This run uses the IHP SG13G2 PDK with a modified .lib file. The gates' delay, capacitance and power values were changed, so the results differ from those of the original IHP SG13G2. The other PDK files (.lef, .gds, wire RC) are unchanged.

### src/rtl/sign_extend.sv
// ----------------------------------------------------------------------------
// sign_extend
//   Immediate-field extender for the MIPS datapath. Widens the instruction
//   immediate to a full operand for the ALU B-mux, the branch adder and the
//   LUI path. A combinational result is provided for same-cycle use, and a
//   registered copy with a valid flag is provided for the ID/EX boundary.
//
// Parameters
//   IN_W      immediate width (default 16)
//   OUT_W     output width (default 32), must be >= IN_W+2
//
// Ports
//   clk        in   rising-edge clock
//   rst_n      in   asynchronous active-low reset (registered path only)
//   a          in   immediate field
//   mode       in   00 sign, 01 zero, 10 upper (LUI), 11 branch (sext << 2)
//   in_valid   in   qualifies a/mode for the registered path
//   y          out  combinational extended value
//   y_q        out  registered copy of y, held while in_valid is low
//   out_valid  out  registered copy of in_valid
//   is_neg     out  combinational sign bit of a
//   neg_count  out  (only with SIGN_EXTEND_NEG_COUNT_EN) 16-bit wrapping
//                   count of valid negative immediates
//
// Optional feature macro: SIGN_EXTEND_NEG_COUNT_EN
// ----------------------------------------------------------------------------
module sign_extend #(
    parameter int IN_W  = 16,
    parameter int OUT_W = 32
) (
    input  logic             clk,
    input  logic             rst_n,
    input  logic [IN_W-1:0]  a,
    input  logic [1:0]       mode,
    input  logic             in_valid,
    output logic [OUT_W-1:0] y,
    output logic [OUT_W-1:0] y_q,
    output logic             out_valid,
`ifdef SIGN_EXTEND_NEG_COUNT_EN
    output logic [15:0]      neg_count,
`endif
    output logic             is_neg
);

    localparam int EXT_W = OUT_W - IN_W;

    logic [OUT_W-1:0] sext_s;
    logic [OUT_W-1:0] zext_s;
    logic [OUT_W-1:0] y_s;
    logic [OUT_W-1:0] y_q_r;
    logic             out_valid_r;

    // Build the candidate extensions and select one by mode.
    always_comb begin
        sext_s = {{EXT_W{a[IN_W-1]}}, a};
        zext_s = {{EXT_W{1'b0}}, a};
        y_s    = sext_s;
        case (mode)
            2'b00:   y_s = sext_s;
            2'b01:   y_s = zext_s;
            2'b10:   y_s = {a, {EXT_W{1'b0}}};
            // Branch offset is a word offset: the two top bits of the
            // sign-extended value are dropped by the shift.
            2'b11:   y_s = {sext_s[OUT_W-3:0], 2'b00};
            default: y_s = sext_s;
        endcase
    end

    assign y      = y_s;
    assign is_neg = a[IN_W-1];

    // Pipeline register: capture y only when qualified, otherwise hold.
    always_ff @(posedge clk or negedge rst_n) begin
        if (!rst_n) begin
            y_q_r       <= {OUT_W{1'b0}};
            out_valid_r <= 1'b0;
        end else begin
            if (in_valid) begin
                y_q_r <= y_s;
            end else begin
                y_q_r <= y_q_r;
            end
            out_valid_r <= in_valid;
        end
    end

    assign y_q       = y_q_r;
    assign out_valid = out_valid_r;

`ifdef SIGN_EXTEND_NEG_COUNT_EN
    logic [15:0] neg_count_r;

    // Count valid negative immediates regardless of mode; wraps naturally.
    always_ff @(posedge clk or negedge rst_n) begin
        if (!rst_n) begin
            neg_count_r <= 16'd0;
        end else if (in_valid && a[IN_W-1]) begin
            neg_count_r <= neg_count_r + 16'd1;
        end else begin
            neg_count_r <= neg_count_r;
        end
    end

    assign neg_count = neg_count_r;
`endif

endmodule

### config.mk
export PLATFORM = ihp-sg13g2
export DESIGN_NAME = sign_extend
export DESIGN_NICKNAME = d
export VERILOG_FILES = /design/src/rtl/sign_extend.sv
export SDC_FILE = /design/constraint.sdc
export NUM_CORES = 1
export LEC_CHECK = 0
export BUFFER_PORTS_ARGS = -buffer_cell sg13g2_buf_2
export CAP_MARGIN = 20
export CELL_PAD_IN_SITES_DETAIL_PLACEMENT = 0
export CELL_PAD_IN_SITES_GLOBAL_PLACEMENT = 1
export CORE_ASPECT_RATIO = 0.75
export CORE_MARGIN = 18
export CORE_UTILIZATION = 32
export DETAILED_ROUTE_END_ITERATION = 8
export LIB_FILES = /design/modified/sg13g2_stdcell_typ_1p20V_25C.lib
export PLACE_DENSITY = 0.7
export SYNTH_ARGS = -nofsm -noshare
export SYNTH_HDL_FRONTEND = slang
export SYNTH_SLANG_ARGS = --single-unit
export TNS_END_PERCENT = 30
### constraint.sdc
create_clock -name clk -period 1.1 [get_ports clk]
set_input_delay 0.22 -clock clk [delete_from_list [all_inputs] [get_ports clk]]
set_output_delay 0.22 -clock clk [all_outputs]
set_load 0.02 [all_outputs]
### ihp-sg13g2_excerpts/config.mk
# From ihp-sg13g2/config.mk (excerpt)
# A value set with ?= is a default, which the design's own settings replace.
export DONT_USE_CELLS += \
sg13g2_lgcp_1 \
sg13g2_sighold \
sg13g2_slgcp_1 \
sg13g2_dfrbp_2
export CORE_MARGIN ?= 17.5
export PLACE_DENSITY ?= 0.65
export MIN_ROUTING_LAYER    ?= Metal2
export MAX_ROUTING_LAYER    ?= Metal5
### ihp-sg13g2_excerpts/tech.lef
# From ihp-sg13g2/lef/sg13g2_tech.lef (excerpt)
LAYER Metal1
  TYPE ROUTING ;
  DIRECTION HORIZONTAL ;
  PITCH 0.42 ;
  WIDTH 0.16 ;
END Metal1
LAYER Metal2
  TYPE ROUTING ;
  DIRECTION VERTICAL ;
  PITCH 0.48 ;
  WIDTH 0.20 ;
END Metal2
LAYER Metal3
  TYPE ROUTING ;
  DIRECTION HORIZONTAL ;
  PITCH 0.42 ;
  WIDTH 0.20 ;
END Metal3
LAYER Metal4
  TYPE ROUTING ;
  DIRECTION VERTICAL ;
  PITCH 0.48 ;
  WIDTH 0.20 ;
END Metal4
LAYER Metal5
  TYPE ROUTING ;
  DIRECTION HORIZONTAL ;
  PITCH 0.42 ;
  WIDTH 0.20 ;
END Metal5
# From ihp-sg13g2/lef/sg13g2_stdcell.lef (excerpt)
SITE CoreSite
  CLASS CORE ;
  SIZE 0.48 BY 3.78 ;
END CoreSite
### ihp-sg13g2_excerpts/setRC.tcl
# From ihp-sg13g2/setRC.tcl (excerpt)
# Resistance in kohm and capacitance in pF, per um of wire. Final timing uses extracted values instead.
set_layer_rc -layer Metal2 -resistance 2.53519E-03 -capacitance 1.69121E-04
set_layer_rc -layer Metal3 -resistance 1.54329E-03 -capacitance 1.82832E-04
set_layer_rc -layer Metal4 -resistance 6.31424E-04 -capacitance 1.66454E-04
set_layer_rc -layer Metal5 -resistance 6.84051E-04 -capacitance 8.57431E-05
set_wire_rc -signal -resistance 2.07259E-03 -capacitance 1.73072E-04
set_wire_rc -clock -resistance 2.48603E-03 -capacitance 1.44812E-04
### ihp-sg13g2_excerpts/modified/cells.lib
/* modified .lib: these are not the original PDK's values */
/* Excerpt of the modified library that the flow read. It holds, for a selection of cell families,
   the type with the most total area after synthesis. It also covers part of the worst setup path
   after synthesis. Some of that path's arcs have their delay table, with only the index points near
   the path's slews and loads. The other tables are samples, cut to their first index points.
   Everything else is left out. */
/* /design/modified/sg13g2_stdcell_typ_1p20V_25C.lib (modified) */
library (sg13g2_stdcell_typ_1p20V_25C) {
  delay_model : table_lookup;
  capacitive_load_unit (1,pf);
  leakage_power_unit : "1pW";
  time_unit : "1ns";
  voltage_unit : "1V";
  input_threshold_pct_fall : 50;
  input_threshold_pct_rise : 50;
  nom_voltage : 1.2;
  output_threshold_pct_fall : 50;
  output_threshold_pct_rise : 50;
  slew_lower_threshold_pct_fall : 20;
  slew_lower_threshold_pct_rise : 20;
  slew_upper_threshold_pct_fall : 80;
  slew_upper_threshold_pct_rise : 80;
  power_lut_template (POWER_7x7ds1) {
    variable_1 : input_transition_time;
    variable_2 : total_output_net_capacitance;
  }
  lu_table_template (TIMING_DELAY_7x7ds1) {
    variable_1 : input_net_transition;
    variable_2 : total_output_net_capacitance;
  }
  power_lut_template (passive_POWER_7x1ds1) {
    variable_1 : input_transition_time;
  }
  cell (sg13g2_a21o_1) {
    area : 12.7008;
    cell_leakage_power : 265.937;
    pin (X) {
      direction : "output";
      function : "((A1*A2)+B1)";
      timing () {
        related_pin : "A1";
        timing_sense : positive_unate;
        timing_type : combinational;
        cell_rise (TIMING_DELAY_7x7ds1) {
          index_1 ("0.0186, 0.0966");
          index_2 ("0.001, 0.0234, 0.039");
          values ( \
            "0.092884, 0.174179, 0.224794", \
            "0.134139, 0.215578, 0.266169" \
          );
        }
      }
      internal_power () {
        related_pin : "B1";
        rise_power (POWER_7x7ds1) {
          index_1 ("0.0186, 0.0966");
          index_2 ("0.001, 0.0234, 0.039");
          values ( \
            "0.00786074, 0.00838413, 0.00838593", \
            "0.00741294, 0.00785714, 0.00802579" \
          );
        }
      }
    }
    pin (A1) {
      direction : "input";
      capacitance : 0.00339697;
    }
    pin (A2) {
      direction : "input";
      capacitance : 0.00350918;
    }
    pin (B1) {
      direction : "input";
      capacitance : 0.00328954;
    }
  }
  cell (sg13g2_and2_1) {
    area : 9.072;
    cell_leakage_power : 294.485;
    pin (X) {
      direction : "output";
      function : "(A*B)";
      timing () {
        related_pin : "A";
        timing_sense : positive_unate;
        timing_type : combinational;
        cell_rise (TIMING_DELAY_7x7ds1) {
          index_1 ("0.0186, 0.0966, 0.174");
          index_2 ("0.001, 0.0234");
          values ( \
            "0.0596677, 0.121574", \
            "0.0886385, 0.151421", \
            "0.10765, 0.171176" \
          );
        }
      }
    }
    pin (A) {
      direction : "input";
      capacitance : 0.0021866;
    }
    pin (B) {
      direction : "input";
      capacitance : 0.00218106;
    }
  }
  cell (sg13g2_buf_1) {
    area : 7.2576;
    cell_leakage_power : 238.285;
    pin (X) {
      direction : "output";
      function : "A";
      timing () {
        related_pin : "A";
        timing_sense : positive_unate;
        timing_type : combinational;
        cell_fall (TIMING_DELAY_7x7ds1) {
          index_1 ("0.0966, 0.174, 0.3294, 0.6408");
          index_2 ("0.0234, 0.039, 0.0648");
          values ( \
            "0.129344, 0.161147, 0.213418", \
            "0.148752, 0.180655, 0.233065", \
            "0.177076, 0.208892, 0.26136", \
            "0.215918, 0.247766, 0.300109" \
          );
        }
      }
    }
    pin (A) {
      direction : "input";
      capacitance : 0.00217285;
    }
  }
  cell (sg13g2_buf_8) {
    area : 23.5872;
    pin (X) {
      direction : "output";
      function : "A";
      timing () {
        related_pin : "A";
        timing_sense : positive_unate;
        timing_type : combinational;
        cell_rise (TIMING_DELAY_7x7ds1) {
          index_1 ("0.0186, 0.0966");
          index_2 ("0.001, 0.1872, 0.312");
          values ( \
            "0.0508421, 0.117127, 0.157046", \
            "0.0852474, 0.152602, 0.192386" \
          );
        }
      }
    }
    pin (A) {
      direction : "input";
      capacitance : 0.00822315;
    }
  }
  cell (sg13g2_dfrbpq_1) {
    area : 48.9888;
    cell_leakage_power : 893.403;
    pin (Q) {
      direction : "output";
      function : "IQ";
      timing () {
        related_pin : "CLK";
        timing_sense : non_unate;
        timing_type : rising_edge;
        cell_rise (TIMING_DELAY_7x7ds1) {
          index_1 ("0.0186, 0.0966");
          index_2 ("0.001, 0.0234, 0.039");
          values ( \
            "0.103166, 0.146227, 0.174816", \
            "0.127963, 0.171403, 0.200068" \
          );
        }
      }
    }
    pin (CLK) {
      direction : "input";
      capacitance : 0.00365598;
      internal_power () {
        rise_power (passive_POWER_7x1ds1) {
          index_1 ("0.0186, 0.0966, 0.174");
          values ( \
            "0.0108259, 0.0104473, 0.0104732" \
          );
        }
      }
    }
    pin (D) {
      direction : "input";
      capacitance : 0.0018739;
    }
    pin (RESET_B) {
      direction : "input";
      capacitance : 0.00671439;
    }
    ff (IQ,IQN) {
      clear : "RESET_B'";
      clocked_on : "CLK";
      next_state : "D";
    }
  }
  cell (sg13g2_inv_1) {
    area : 5.4432;
    cell_leakage_power : 132.307;
    pin (Y) {
      direction : "output";
      function : "!(A)";
      timing () {
        related_pin : "A";
        timing_sense : negative_unate;
        timing_type : combinational;
        cell_rise (TIMING_DELAY_7x7ds1) {
          index_1 ("0.0186, 0.0966");
          index_2 ("0.001, 0.0234, 0.039");
          values ( \
            "0.0199478, 0.08235, 0.124293", \
            "0.0386384, 0.123558, 0.167172" \
          );
        }
      }
    }
    pin (A) {
      direction : "input";
      capacitance : 0.0028101;
    }
  }
  cell (sg13g2_mux2_1) {
    area : 18.144;
    cell_leakage_power : 458.191;
    pin (X) {
      direction : "output";
      function : "(!S*A0)+(S*A1)";
      timing () {
        related_pin : "A0";
        timing_sense : positive_unate;
        timing_type : combinational;
        cell_rise (TIMING_DELAY_7x7ds1) {
          index_1 ("0.0186, 0.0966");
          index_2 ("0.001, 0.0234");
          values ( \
            "0.0489904, 0.092782", \
            "0.0710123, 0.11501" \
          );
        }
      }
      internal_power () {
        related_pin : "S";
        rise_power (POWER_7x7ds1) {
          index_1 ("0.0186, 0.0966, 0.174");
          index_2 ("0.001, 0.0234");
          values ( \
            "0.0123444, 0.012862", \
            "0.0122202, 0.0127116", \
            "0.0121778, 0.0125728" \
          );
        }
      }
    }
    pin (A0) {
      direction : "input";
      capacitance : 0.00336447;
    }
    pin (A1) {
      direction : "input";
      capacitance : 0.00349038;
    }
    pin (S) {
      direction : "input";
      capacitance : 0.00611088;
    }
  }
  cell (sg13g2_nand2_1) {
    area : 7.2576;
    cell_leakage_power : 166.553;
    pin (Y) {
      direction : "output";
      function : "!(A*B)";
      timing () {
        related_pin : "A";
        timing_sense : negative_unate;
        timing_type : combinational;
        cell_rise (TIMING_DELAY_7x7ds1) {
          index_1 ("0.0966, 0.174");
          index_2 ("0.001, 0.0234");
          values ( \
            "0.0524467, 0.155416", \
            "0.0650152, 0.19597" \
          );
        }
      }
    }
    pin (A) {
      direction : "input";
      capacitance : 0.00380943;
    }
    pin (B) {
      direction : "input";
      capacitance : 0.00393112;
    }
  }
  cell (sg13g2_nand3_1) {
    area : 9.072;
    pin (Y) {
      direction : "output";
      function : "!(A*B*C)";
      timing () {
        related_pin : "B";
        timing_sense : negative_unate;
        timing_type : combinational;
        cell_fall (TIMING_DELAY_7x7ds1) {
          index_1 ("0.0186, 0.0966, 0.174");
          index_2 ("0.001, 0.0234");
          values ( \
            "0.0639778, 0.226372", \
            "0.0951611, 0.267678", \
            "0.115724, 0.305533" \
          );
        }
      }
    }
    pin (A) {
      direction : "input";
      capacitance : 0.0038013;
    }
    pin (B) {
      direction : "input";
      capacitance : 0.00397253;
    }
    pin (C) {
      direction : "input";
      capacitance : 0.0039325;
    }
  }
  cell (sg13g2_nor2b_1) {
    area : 9.072;
    cell_leakage_power : 208.413;
    pin (Y) {
      direction : "output";
      function : "!(A+!B_N)";
      timing () {
        related_pin : "A";
        timing_sense : negative_unate;
        timing_type : combinational;
        cell_rise (TIMING_DELAY_7x7ds1) {
          index_1 ("0.0186, 0.0966, 0.174");
          index_2 ("0.001, 0.0234");
          values ( \
            "0.0314366, 0.149598", \
            "0.0518461, 0.18099", \
            "0.0628485, 0.210754" \
          );
        }
      }
    }
    pin (A) {
      direction : "input";
      capacitance : 0.00263113;
    }
    pin (B_N) {
      direction : "input";
      capacitance : 0.00203934;
    }
  }
  cell (sg13g2_o21ai_1) {
    area : 9.072;
    cell_leakage_power : 229.218;
    pin (Y) {
      direction : "output";
      function : "!((A1+A2)*B1)";
      timing () {
        related_pin : "A1";
        timing_sense : negative_unate;
        timing_type : combinational;
        cell_rise (TIMING_DELAY_7x7ds1) {
          index_1 ("0.0186, 0.0966");
          index_2 ("0.001, 0.0234, 0.039");
          values ( \
            "0.046789, 0.156539, 0.231689", \
            "0.0667438, 0.179222, 0.25457" \
          );
        }
      }
    }
    pin (A1) {
      direction : "input";
      capacitance : 0.0030344;
    }
    pin (A2) {
      direction : "input";
      capacitance : 0.00300654;
    }
    pin (B1) {
      direction : "input";
      capacitance : 0.00288867;
    }
  }
}
# results with the modified .lib
# Use of the excerpt's cells after synthesis
# synth_cells_by_type
cell	count	total_area_um2
dfrbpq_1	33	1616.6
mux2_1	20	362.9
a21o_1	14	177.8
and2_1	17	154.2
nor2b_1	16	145.2
o21ai_1	14	127.0
nand2_1	14	101.6
buf_1	12	87.1
buf_8	2	47.2
nand3_1	1	9.1
inv_1	1	5.4
other types (6)	31	315.7
total	175	3149.8

# Slew, load and delay along the worst setup path after synthesis
# OpenSTA, ideal clock, no wires.
# synth_path_start
path_kind	input port to output port
port_arrival_ns	0.2200
# synth_arcs
cell	pins	edge_in_out	input_slew_ns	fanout	load_cap_pF	cell_delay_ns
buf_8	A -> X	rise -> rise	0.0000	7	0.0186	0.0489
nand3_1	B -> Y	rise -> fall	0.0200	6	0.0193	0.1973
buf_1	A -> X	fall -> fall	0.2143	10	0.0375	0.1850
nand2_1	A -> Y	fall -> rise	0.1125	1	0.0200	0.1472
# synth_capture
arrival_ns	0.7985
t_required_ns	0.8800
path_slack_ns	0.0815

# results with the modified .lib
==> impl_results.md <==
* Yosys cell types at 17
* Max Slew Vio Count at 0
* Largest net degree at the start of global routing at 9
* Setup_tns at 0 ns
* Commonest non-fill, non-tap cell in the layout: buf_2
* Tot Pwr at roughly 3.5 mW
* CP peak stage delay at 0.10 ns
* Clk buf depth at 2
* # setup viols final at 0
* Io pins at 87
* Max-fanout violation count at 0
* # DRC at 0
* Gr ovfl total at 0
* Initial antenna violation count at 0
* N_diodes at 0
* CP Max Fanout at 8
* Worst Setup End Kind: output port
* Post-DRT Antenna Nets at 0
* Post-Route WL at 7829 um
* TritonCTS buffer count at 9
* Share of layout cells above drive strength 1 at 0.4155
* Fmax at between 900 and 1000 MHz
* CTS Sinks at 33
* Slew headroom at 0.9110
* # Taps at 0
* Filler cell count in the final layout at 600
* DP HPWL at around 6600 um
* Drt first pass iters at 4
* Skew-Pair Late Insertion Delay at between 0.2 and 0.25 ns
* RSZ-0062 raised after global routing: no
* Worst Tran Pin Value at ~0.22 ns
* Fin. Hold Viols at 0
* CORE AREA at 9500 um2
* CP max-delay cell: o21ai_1
* Nets@finish at 312
* #FFs+latches synth at 33
* First-pass GRT wire length at ~12000 um
* Syn_area_per_cell at about 18 um2
* Die area at about 18000 um2
* CTS tree: done
* Hold Buf Count CTS at 0
* Sequential-to-total area share from yosys stat at 0.5132
* Clk pin slew, worst setup/hold paths at 0.04 ns
* R2R depth at 2
* Area Overhead vs Synth at 38.31%
* Row Count at 22
* Final Wtd Congestion at approximately 0.56
* Mapped Nets at just under 200
* GR Util All Layers at 0.06052
* Max-Cap Viols at 0
* Mapped Cells at ~180
* Mapped cell area at approximately 3100 um2
* Most frequent cells in the layout: buf_2 (90), dfrbpq_1 (33), buf_1 (25)
* Worst path cell trace: buf_2, nor2b_1, buf_8, buf_8, o21ai_1, nand2_1, buf_2
* Synth warn at 1
* Clk root buf: buf_4
* Req. time, crit path at ~0.88 ns
* Crit share post-route at 0.9364
* Initial Util at 0.3316
* Routed wire per std cell at 26.45 um
* Vias per inst at between 5 and 6
* Hold Crit Class: input pin to asynchronous set/reset pin
* Die width at between 150 and 200 um
* Maximum vdd drop at between 7 and 8 mV
* P per Cell Area at 801.3 nW/um2
* H-tree depth at 3
* Launching element type of the critical path: input pin
* Total number of vias at between 1500 and 2000
* Minimum clock period after layout at about 1.0 ns
* Crit path DAT at 0.81 ns
* P_leak at ~550 nW
* IO buf count at 86
* Die height at between 100 and 150 um
* Status: complete, no violations
* Vias in the first global route at 1765
* Initial drt markers at 44
* Critical setup path kind: input pin to output port
* Clk_skew at 0 ns
-- registers in the layout, indices dropped and copies added, names as in the netlist --
signal / flops
y_q: 32
out_valid: 1
-- layer usage --
metal / wire, um / GRT usage / up-vias
Metal2: 3322 / 0.1157 / 681
Metal4: 0 / 0 / 0
Metal5: 0 / 0 / -
Metal1: - / - / 848
Metal3: 4507 / 0.1244 / 0
-- cell families after synthesis --
family | share of synthesized area
mux | 0.1152
flops | 0.5132
simple gates | 0.1653
buf+inv | 0.05184
compound gates | 0.1544
-- per-stage QoR --
stage	hold slack (ns)	setup slack (ns)	area (um2)	std cells	util
after global routing	0.1887	0.01428	4356	296	0.4586
after detailed placement	0.1984	0.03882	4113	279	0.4330
after global placement	0.1977	0.04350	4113	279	0.4330
after CTS	0.1935	0.03683	4345	295	0.4574
final	0.2046	0.06999	4356	296	0.4586
after floorplan	0.2283	0.08151	3150	175	-
-- final timing paths --
path                                     startpoint  slack, ns                   to
worst max-delay path                          a[15]       0.07                y[29]
min in group clk                 y_q[6]$_DFFE_PN0P_       0.21   y_q[6]$_DFFE_PN0P_
max in group asynchronous                     rst_n       0.63   y_q[4]$_DFFE_PN0P_
worst max register to register  y_q[26]$_DFFE_PN0P_       0.78  y_q[26]$_DFFE_PN0P_
worst min-delay path                          rst_n       0.20  y_q[12]$_DFFE_PN0P_
worst min register to register   y_q[6]$_DFFE_PN0P_       0.21   y_q[6]$_DFFE_PN0P_
-- cells in the mapped netlist (all sizes together) --
master	instances	area share
nand2	14	0.032
inv	1	0.0017
nand3	1	0.0029
mux2	20	0.12
a21o	14	0.056
o21ai	14	0.040
buf	16	0.050
nand2b	1	0.0029
a21oi	14	0.058
dfrbpq	33	0.51
nor2	14	0.032
nor2b	16	0.046
and2	17	0.049
-- what timing repair did --
| item | 4_1_cts | 5_1_grt |
|---|---|---|
| gates resized for setup | 0 | 2 |
| setup buffers | 0 | 1 |
| setup endpoints to repair | 0 | 4 |
-- cell type report --
cell class | instances | area (um2) | area share
flip-flops and latches | 33 | 1617 | 0.3711
repair buffers | 121 | 1130 | 0.2595
multi-input cells | 125 | 1372 | 0.3149
clock buffers | 16 | 232.2 | 0.05331
inverters | 1 | 5.443 | 0.001249
-- critical path, delay by kind of cell --
kind	cells	cell delay, ns
buffers and inverters	4	0.32
and+or+nand+nor	2	0.17
AOI/OAI and AO/OA	1	0.10
-- power breakdown --
group          internal (mW)  switching [mW]
clock network          0.676           0.344
logic                  0.360           0.347
registers               1.72          0.0416
total                   2.76           0.733
Power figures use the tool's default switching activity.
